===== src/rtl/complex_result_reader_pkg.sv =====
// ============================================================================
// Module   : complex_result_reader_pkg
// Brief    : Shared widths, complex word type and drain FSM encoding.
// Revision : 1.0 - initial release
// ============================================================================
`default_nettype none

package complex_result_reader_pkg;

    localparam int c_ew_default      = 64;
    localparam int c_n_words_default = 8;

    // One complex single-precision word: real half in the upper bits.
    typedef struct packed {
        logic [31:0] re;
        logic [31:0] im;
    } cplx_word_t;

    typedef enum logic [0:0] {
        ST_IDLE = 1'b0,
        ST_SEND = 1'b1
    } drain_state_t;

endpackage

`default_nettype wire


===== src/rtl/complex_result_slot.sv =====
// ============================================================================
// Module   : complex_result_slot
// Brief    : One result-vector storage slot with full flag and word-select mux.
// Config   : COMPLEX_READER_ZERO_SKIP_EN adds a per-word non-zero mask output.
// Revision : 1.0 - initial release
// ============================================================================
`default_nettype none

module complex_result_slot
    import complex_result_reader_pkg::*;
#(
    parameter int EW      = c_ew_default,
    parameter int N_WORDS = c_n_words_default
) (
    input  logic                         clk,
    input  logic                         reset,
    input  logic                         wr_en,
    input  logic                         clr,
    input  logic [EW*N_WORDS-1:0]        wr_data,
    input  logic [$clog2(N_WORDS)-1:0]   sel,
    output logic                         full,
    output logic [EW-1:0]                rd_word
`ifdef COMPLEX_READER_ZERO_SKIP_EN
    ,
    output logic [N_WORDS-1:0]           nz_mask
`endif
);

    localparam int                c_idx_w   = $clog2(N_WORDS);
    localparam logic [c_idx_w-1:0] c_idx_max = c_idx_w'(N_WORDS - 1);

    logic                         r_full;
    logic [N_WORDS-1:0][EW-1:0]   r_data;

    // A write wins over a clear so a slot freed on its last word can refill at once.
    always_ff @(posedge clk) begin
        if (reset) begin
            r_full <= 1'b0;
        end else if (wr_en) begin
            r_full <= 1'b1;
        end else if (clr) begin
            r_full <= 1'b0;
        end
    end

    always_ff @(posedge clk) begin
        if (wr_en) begin
            r_data <= wr_data;
        end
    end

    assign full    = r_full;
    assign rd_word = r_data[c_idx_max - sel];

`ifdef COMPLEX_READER_ZERO_SKIP_EN
    for (genvar k = 0; k < N_WORDS; k++) begin : g_nz
        assign nz_mask[k] = |r_data[N_WORDS-1-k];
    end
`endif

endmodule

`default_nettype wire


===== src/rtl/complex_result_reader.sv =====
// ============================================================================
// Module   : complex_result_reader
// Brief    : Captures packed result vectors into a ping-pong buffer and drains
//            them MSB word first over a valid/ready stream.
// Config   : COMPLEX_READER_ZERO_SKIP_EN - skip all-zero complex words.
// Revision : 1.0 - initial release
// ============================================================================
`default_nettype none

module complex_result_reader
    import complex_result_reader_pkg::*;
#(
    parameter int EW      = c_ew_default,
    parameter int N_WORDS = c_n_words_default
) (
    input  logic                  clk,
    input  logic                  reset,
    input  logic                  outsider_read_now,
    input  logic [EW*N_WORDS-1:0] result_in,
    output logic [EW-1:0]         out_data,
    output logic                  out_valid,
    input  logic                  out_ready,
    output logic                  out_last,
    output logic                  busy,
    output logic                  overflow
);

    localparam int                 c_idx_w   = $clog2(N_WORDS);
    localparam logic [c_idx_w-1:0] c_idx_max = c_idx_w'(N_WORDS - 1);

    drain_state_t         r_state;
    logic                 r_wp;
    logic                 r_rp;
    logic [c_idx_w-1:0]   r_idx;
    logic                 r_overflow;

    logic [1:0]           w_full;
    logic [1:0]           w_wr;
    logic [1:0]           w_clr;
    logic [EW-1:0]        w_word [2];
    logic                 w_hs;
    logic                 w_last_hs;
    logic                 w_capture;
    logic [c_idx_w-1:0]   w_first_rp;
    logic [c_idx_w-1:0]   w_first_other;
    logic [c_idx_w-1:0]   w_next_idx;
    logic [c_idx_w-1:0]   w_last_idx;

`ifdef COMPLEX_READER_ZERO_SKIP_EN
    logic [1:0][N_WORDS-1:0] w_nz;

    // An all-zero vector resolves first and last to word 0, emitting one zero word.
    function automatic logic [c_idx_w-1:0] first_nz(input logic [N_WORDS-1:0] m);
        first_nz = '0;
        for (int k = N_WORDS - 1; k >= 0; k--) begin
            if (m[k]) first_nz = c_idx_w'(k);
        end
    endfunction

    function automatic logic [c_idx_w-1:0] last_nz(input logic [N_WORDS-1:0] m);
        last_nz = '0;
        for (int k = 0; k < N_WORDS; k++) begin
            if (m[k]) last_nz = c_idx_w'(k);
        end
    endfunction

    function automatic logic [c_idx_w-1:0] next_nz(input logic [N_WORDS-1:0] m,
                                                   input logic [c_idx_w-1:0] cur);
        next_nz = cur;
        for (int k = N_WORDS - 1; k >= 0; k--) begin
            if (m[k] && (k > int'(cur))) next_nz = c_idx_w'(k);
        end
    endfunction
`endif

    for (genvar s = 0; s < 2; s++) begin : g_slot
        assign w_wr[s]  = w_capture & (r_wp == 1'(s));
        assign w_clr[s] = w_last_hs & (r_rp == 1'(s));

        complex_result_slot #(
            .EW      (EW),
            .N_WORDS (N_WORDS)
        ) u_slot (
            .clk     (clk),
            .reset   (reset),
            .wr_en   (w_wr[s]),
            .clr     (w_clr[s]),
            .wr_data (result_in),
            .sel     (r_idx),
            .full    (w_full[s]),
            .rd_word (w_word[s])
`ifdef COMPLEX_READER_ZERO_SKIP_EN
            ,
            .nz_mask (w_nz[s])
`endif
        );
    end

    always_comb begin
`ifdef COMPLEX_READER_ZERO_SKIP_EN
        w_first_rp    = first_nz(w_nz[r_rp]);
        w_first_other = first_nz(w_nz[~r_rp]);
        w_next_idx    = next_nz(w_nz[r_rp], r_idx);
        w_last_idx    = last_nz(w_nz[r_rp]);
`else
        w_first_rp    = '0;
        w_first_other = '0;
        w_next_idx    = r_idx + 1'b1;
        w_last_idx    = c_idx_max;
`endif
    end

    assign w_hs      = out_valid & out_ready;
    assign w_last_hs = w_hs & (r_idx == w_last_idx);
    // The slot being released this cycle counts as free for an incoming strobe.
    assign w_capture = outsider_read_now &
                       (~w_full[r_wp] | (w_last_hs & (r_wp == r_rp)));

    always_ff @(posedge clk) begin
        if (reset) begin
            r_state    <= ST_IDLE;
            r_wp       <= 1'b0;
            r_rp       <= 1'b0;
            r_idx      <= '0;
            r_overflow <= 1'b0;
        end else begin
            if (w_capture) begin
                r_wp <= ~r_wp;
            end else if (outsider_read_now) begin
                r_overflow <= 1'b1;
            end

            case (r_state)
                ST_IDLE: begin
                    if (w_full[r_rp]) begin
                        r_state <= ST_SEND;
                        r_idx   <= w_first_rp;
                    end
                end
                ST_SEND: begin
                    if (w_last_hs) begin
                        r_rp <= ~r_rp;
                        if (w_full[~r_rp]) begin
                            r_idx <= w_first_other;
                        end else begin
                            r_state <= ST_IDLE;
                            r_idx   <= '0;
                        end
                    end else if (w_hs) begin
                        r_idx <= w_next_idx;
                    end
                end
                default: r_state <= ST_IDLE;
            endcase
        end
    end

    assign out_valid = (r_state == ST_SEND);
    assign out_last  = out_valid & (r_idx == w_last_idx);
    assign out_data  = out_valid ? w_word[r_rp] : '0;
    assign busy      = |w_full;
    assign overflow  = r_overflow;

endmodule

`default_nettype wire


===== config.mk =====
export PLATFORM = asap7
export DESIGN_NAME = complex_result_reader
export DESIGN_NICKNAME = d
export VERILOG_FILES = /design/src/rtl/complex_result_reader_pkg.sv /design/src/rtl/complex_result_slot.sv /design/src/rtl/complex_result_reader.sv
export SDC_FILE = /design/constraint.sdc
export NUM_CORES = 1
export LEC_CHECK = 0
export BUFFER_PORTS_ARGS = -buffer_cell BUFx4_ASAP7_75t_R
export CORE_ASPECT_RATIO = 0.6
export CORE_MARGIN = 1.2
export CORE_UTILIZATION = 59
export CORNER = WC
export DETAILED_ROUTE_END_ITERATION = 10
export GPL_ROUTABILITY_DRIVEN = 0
export PLACE_DENSITY = 0.82
export SYNTH_ARGS = -nofsm -noshare
export SYNTH_HDL_FRONTEND = slang
export SYNTH_HIERARCHICAL = 1
export SYNTH_MINIMUM_KEEP_SIZE = 0
export SYNTH_SLANG_ARGS = --single-unit
export TNS_END_PERCENT = 30

===== constraint.sdc =====
# times in ps, capacitances in fF
create_clock -name clk -period 670 [get_ports clk]
set_input_delay 67 -clock clk [delete_from_list [all_inputs] [get_ports clk]]
set_output_delay 67 -clock clk [all_outputs]
set_load 10 [all_outputs]

==> results.cfg, run 1 <==
[floorplan]
rows = 97
io_pins = 584
die_area_um2 = 1330
die_h_um = 28.7
fp.dieW_um = 46.3
core_um2 = 1150
initial_core_util = 0.594

[timing]
slew_headroom = 0.273
finalCritPeriodShare = 1.11
period_minus_slack_ps = 744
hold_violations = 0
setup_ws_ps = -74.4
slew_violations = 0
max_freq_mhz = 1340
rsz0062_at_grt = true
tightest_slew_ps = 233
fin_setup_tns_ps = -3239
final-setup-viol-count = 82
finClkSkew_ps = 13.1

[layout]
layout.cells.non_filler = 6619
drive_above_1_share = 0.402
n_fill_cell = 5322
diodes = 0
fin_nets = 6850
areaGrowthSynthToFinish_pct = 18.3

[status]
failed_checks = setup timing
status = finished with violations

[placed_design]
port_buffers = 583
hpwl_um = 12500
pre_cts_slack_ps = 23.4
dp.cells = 5980

[detailed_routing]
wl_per_cell_um = 2.81
viasPerCell = 7.97
m2Wirelength_um = 6670
vias = 52700
m3_length_um = 8050
wl_m4_um = 2960
ant_nets = 0
drc = 0
drtIter0Drc = 1455
dr.pass1.iters = 6
wirelength_um = 18600

[clock_tree]
clk_pin_slew_worst_paths_ps = 27
cts-root-buf = BUFx16f
cts_buffers = 50
cts_tree = done
cts.path.max_buffers = 3
htreeDepth = 2
clkSinkCount = 1033
clk-insertion-delay-late_ps = 125

[synth]
synth-seq-cells = 1033
syn-num-nets = 5936
synth_top_area_frac = 0.441
seq_area_frac_synth = 0.441
yosys.area.top_type = DFFHQNx1
synth_area_um2 = 683
avgSynthCellArea_um2 = 0.126
yosysWarnings = 34
syn_inst = 5420
synth.distinct_cells = 23
netlist_top_cells_area = DFFHQNx1 (44%), AO21x1 (14%), OA211x2 (8.9%)

[critical_path]
critPathMaxStageDelay_ps = 97
setup.worst_path.class = register to output port
crit_buf_inv = 5
crit_family = buffers and inverters
path_max_fanout = 17
worst_path_max_delay_cell = DFFHQNx1
crit_chain = INVx4 -> BUFx3 -> BUFx16f -> BUFx4 -> OA211x2 -> OR4x1 -> AND2x2 -> AO21x1 -> AND2x2 -> BUFx4
cp.arrival_ps = 677
start_kind = register
required_ps = 603
worstSetupEndpointType = output port

[power_and_ir_drop]
clockPowerShare = 0.256
p_switching_w = 0.00128
power_frac_comb = 0.250
seq_power_share = 0.493
power_w = 0.00477
swShare = 0.268
vdd_ir_drop_max_v = 0.00298
power_density_nw_per_um2 = 5910
internal_power_w = 0.00349
power_leakage_nw = 11100

[global_route]
grt_max_degree = 87
grt_pass1_vias = 45400
grt_pass1_wl_um = 26400
grt_usage = 0.156
grt-ovfl-total = 0

[hold_path]
min_path_type = input port to register

[job]
cap_violations = 0
## synthesized netlist by cell type
cell type,instances
AND3x1,4
NOR2x1,520
BUFx2,350
BUFx6f,12
OR3x2,1
OR5x1,1
AND2x2,648
OR4x1,129
NOR2x2,2
DFFHQNx1,1033
AO21x1,1090
OA21x2,10
BUFx12f,44
INVx1,530
OA211x2,518
NAND2x1,514
AO221x1,1
AOI21x1,1
XOR2x2,1
OR2x2,1
AO33x2,1
OR3x1,3
BUFx3,6
## registers in the layout, indices dropped and copies added (netlist names)
| signal | cells |
|---|---|
| overflow | 1 |
| g_slot.u_slot/r_data | 1024 |
| out_valid | 1 |
| r_rp | 1 |
| r_wp | 1 |
| g_slot.u_slot/full | 2 |
| r_idx | 3 |
## layout make-up
type	instances	area, um2	share of cell area
Sequential cell	1033	301	0.373
Clock inverter	12	1.47	0.00182
Clock buffer	82	27.4	0.0340
Timing Repair Buffer	1273	127	0.158
Multi-Input combinational cell	3445	319	0.396
Tap cell	243	7.09	0.00878
Timing Repair inverter	1	0.0583	0.0000722
Inverter	530	23.4	0.0290
## final timing paths
path                                start  depth (start not counted)                           end  slack, ps
max                              r_idx[0]                         10                  out_data[57]        -74
max reg2reg                      r_idx[0]                         10  g_slot[1].u_slot/r_data[217]        -10
min                         result_in[99]                          3   g_slot[1].u_slot/r_data[99]          8
min reg2reg  g_slot[1].u_slot/r_data[196]                          2  g_slot[1].u_slot/r_data[196]         95
## worst min-delay path, stage by stage
cell and delay, ps:
BUFx4 35, AND2x2 30, AO21x1 26
## cell usage in the layout (no fill, tap or decap), types with 4 or more instances in the layout
master,count
BUFx4,534
BUFx2,523
OA211x2,518
BUFx24,51
NOR2x2,5
BUFx12f,32
OR4x1,129
BUFx4f,39
AND3x1,4
NAND2x1,511
OA21x2,10
BUFx6f,104
INVx4,4
BUFx16f,11
BUFx10,19
INVx1,522
DFFHQNx1,1032
NOR2x1,517
AND2x2,645
BUFx3,28
INVx3,9
AO21x1,1090
BUFx5,11
## power groups by stage
stage,logic [W],registers [W],clock network [W]
after floorplan,0.000945,0.00237,0
after global placement,0.00109,0.00240,0
after detailed placement,0.00110,0.00240,0
after CTS,0.00116,0.00235,0.00122
after global routing,0.00125,0.00237,0.00126
final,0.00120,0.00236,0.00122
## stage by stage
stage	instance area [um2]	hold slack, ps	utilization
after CTS	796	0.0197	0.693
after detailed placement	727	94.7	0.633
final	807	8.16	0.703
after floorplan	683	61.9	-
after global routing	807	-0.343	0.703
after global placement	727	94.4	0.633
## logic make-up (layout without fill, tap and decap cells)
logic type,Yosys count,after routing,synth area share
and+or+nand+nor,1823,1823,0.237
buffers and inverters,942,1898,0.0916
AOI/OAI and AO/OA,1621,1621,0.230
xor gates and xnor gates,1,1,0.000235
DFF,1033,1033,0.441
## what timing repair did
action                     CTS  global route
hold endpoints to repair   728             2
setup endpoints to repair   64            73
setup buffers                9            50
cloned                       8            22
resized for setup          161           156
hold buffers               454             2
pin swaps                    7            10
## routing by layer
| metal | share of wire | global-route usage |
|---|---|---|
| M2 | 0.36 | 0.389 |
| M6 | 0.00027 | 0.0000454 |
| M7 | 0.00038 | 0.000585 |
| M3 | 0.43 | 0.284 |
| M5 | 0.048 | 0.0450 |
| M4 | 0.16 | 0.0520 |
Power figures use the tool's default switching activity.
==> run 2: changes to the inputs <==
--- a/config.mk
+++ b/config.mk
@@ -13,6 +13,7 @@
 export DETAILED_ROUTE_END_ITERATION = 10
 export GPL_ROUTABILITY_DRIVEN = 0
 export PLACE_DENSITY = 0.82
+export SETUP_SLACK_MARGIN = 50.0
 export SYNTH_ARGS = -nofsm -noshare
 export SYNTH_HDL_FRONTEND = slang
 export SYNTH_HIERARCHICAL = 1
==> results.cfg, run 2 (synthesized netlist as in run 1, its figures left out) <==
[floorplan]
fp.dieW_um = 46.3
io_pins = 584
die_h_um = 28.7
initial_core_util = 0.594
core_um2 = 1150
rows = 97
die_area_um2 = 1330

[timing]
whs_ps = 7.88
max_freq_mhz = 1350
tightest_slew_ps = 242
finClkSkew_ps = 13.5
slew_violations = 0
fin_setup_tns_ps = -3216
period_minus_slack_ps = 743
hold_violations = 0
setup_ws_ps = -72.6
slew_headroom = 0.244
finalCritPeriodShare = 1.11
final-setup-viol-count = 67
rsz0062_at_grt = true

[critical_path]
worstRegToRegCells = 10
crit_chain = INVx4 -> BUFx6f -> BUFx16f -> BUFx12f -> BUFx3 -> BUFx6f -> NAND2x1 -> OA211x2 -> OR4x1 -> AO21x1 -> AND2x2 -> BUFx6f
worstSetupEndpointType = output port
start_kind = register
cp_common_cell = BUFx6f
path_depth = 12
required_ps = 603
setup.worst_path.class = register to output port
crit_buf_inv = 7
path_max_fanout = 15
cp.arrival_ps = 676
worst_path_max_delay_cell = DFFHQNx1
crit_family = buffers and inverters
critPathMaxStageDelay_ps = 98

[global_route]
grt_max_degree = 87
grt_pass1_wl_um = 26400
grt_pass1_vias = 45400
grt_usage = 0.156
grt-ovfl-total = 0

[clock_tree]
cts_tree = done
cts.path.max_buffers = 3
clkSinkCount = 1033
clk-insertion-delay-late_ps = 125
cts_buffers = 50
htreeDepth = 2
cts-root-buf = BUFx16f
clk_pin_slew_worst_paths_ps = 27

[job]
cap_violations = 0

[detailed_routing]
vias = 53100
drtIter0Drc = 1409
viasPerCell = 7.98
drc = 0
wirelength_um = 18800
wl_per_cell_um = 2.83
ant_nets = 0
dr.pass1.iters = 4

[placed_design]
place_area_um2 = 727
hpwl_um = 12500
port_buffers = 583

[hold_path]
min_path_type = input port to register
holdPathStages = 3

[layout]
drive_above_1_share = 0.405
regArea_um2 = 301
final_common_cell = AO21x1
largest_reg_flops = 1024
largest-register = g_slot.u_slot/r_data
diodes = 0
fin_nets = 6877
areaGrowthSynthToFinish_pct = 19.0
n_fill_cell = 5294
multiInputGateArea_um2 = 319
final_area_um2 = 812
layout_common_cells = AO21x1 (1090), DFFHQNx1 (1032), AND2x2 (645)

[status]
status = finished with violations
failed_checks = setup timing

[power_and_ir_drop]
power_density_nw_per_um2 = 5890
vdd_ir_drop_max_v = 0.00302
power_leakage_nw = 11300
[run 2: cell count changes in the layout (fill, tap and decap cells not counted), moves of 2 or more]
cell     before  now
BUFx10       19   21
BUFx12f      32   42
BUFx2       523  535
BUFx3        28   26
BUFx4       534  527
BUFx5        11    9
BUFx6f      104  119
[run 2: power by group]
part | switching [W] | internal [W]
Clock | 0.000502 | 0.000721
Sequential | 0.000235 | 0.00212
Combinational | 0.000543 | 0.000653
Total | 0.00128 | 0.00349
[run 2: cell type report]
class,count,area share
clock buffer,82,0.0338
timing repair inverter,1,0.0000718
tap,243,0.00872
timing repair buffer,1300,0.163
clock inverter,12,0.00181
multi-input combinational,3445,0.393
inverter,530,0.0289
sequential,1033,0.371
[run 2: worst reg2reg max path: stages (launching register included)]
cell	delay, ps
DFFHQNx1	98
BUFx2	43
BUFx2	34
OR3x1	58
OR3x2	82
NOR2x2	22
OA211x2	77
BUFx6f	59
BUFx10	63
AND2x2	86
AO21x1	25
[run 2: final timing paths]
path                                     start  slack [ps]                           end
hold reg to reg   g_slot[0].u_slot/r_data[332]          95  g_slot[0].u_slot/r_data[332]
hold / removal                   result_in[99]           8   g_slot[1].u_slot/r_data[99]
setup reg to reg                      r_idx[0]          -1  g_slot[1].u_slot/r_data[217]
setup / recovery                      r_idx[0]         -73                  out_data[22]
[run 2: stage by stage]
stage	setup slack, ps	instances	utilization	total power (W)
6_report	-72.6	6646	0.707	0.00478
5_1_grt	-96.5	6646	0.707	0.00489
4_1_cts	-73.4	6545	0.693	0.00473
3_5_place_dp	23.4	5980	0.633	0.00350
3_3_place_gp	27.9	5980	0.633	0.00348
2_1_floorplan	114	5420	-	0.00331
[run 2: routing by layer]
layer / routed length, um / track usage / up-vias
M1: - / - / 19700
M2: 6750 / 0.389 / 28000
M3: 8150 / 0.284 / 4724
M4: 2990 / 0.0520 / 668
M5: 882 / 0.0450 / 8
M6: 1 / 0.0000454 / 2
M7: 7 / 0.000585 / -
[run 2: timing repair]
action | CTS | global route
gates resized for setup | 179 | 185
hold endpoints to repair | 728 | 2
gates cloned | 8 | 30
endpoints found under the setup margin | 64 | 909
pin swaps | 7 | 19
hold buffers | 454 | 2
setup buffers | 9 | 69
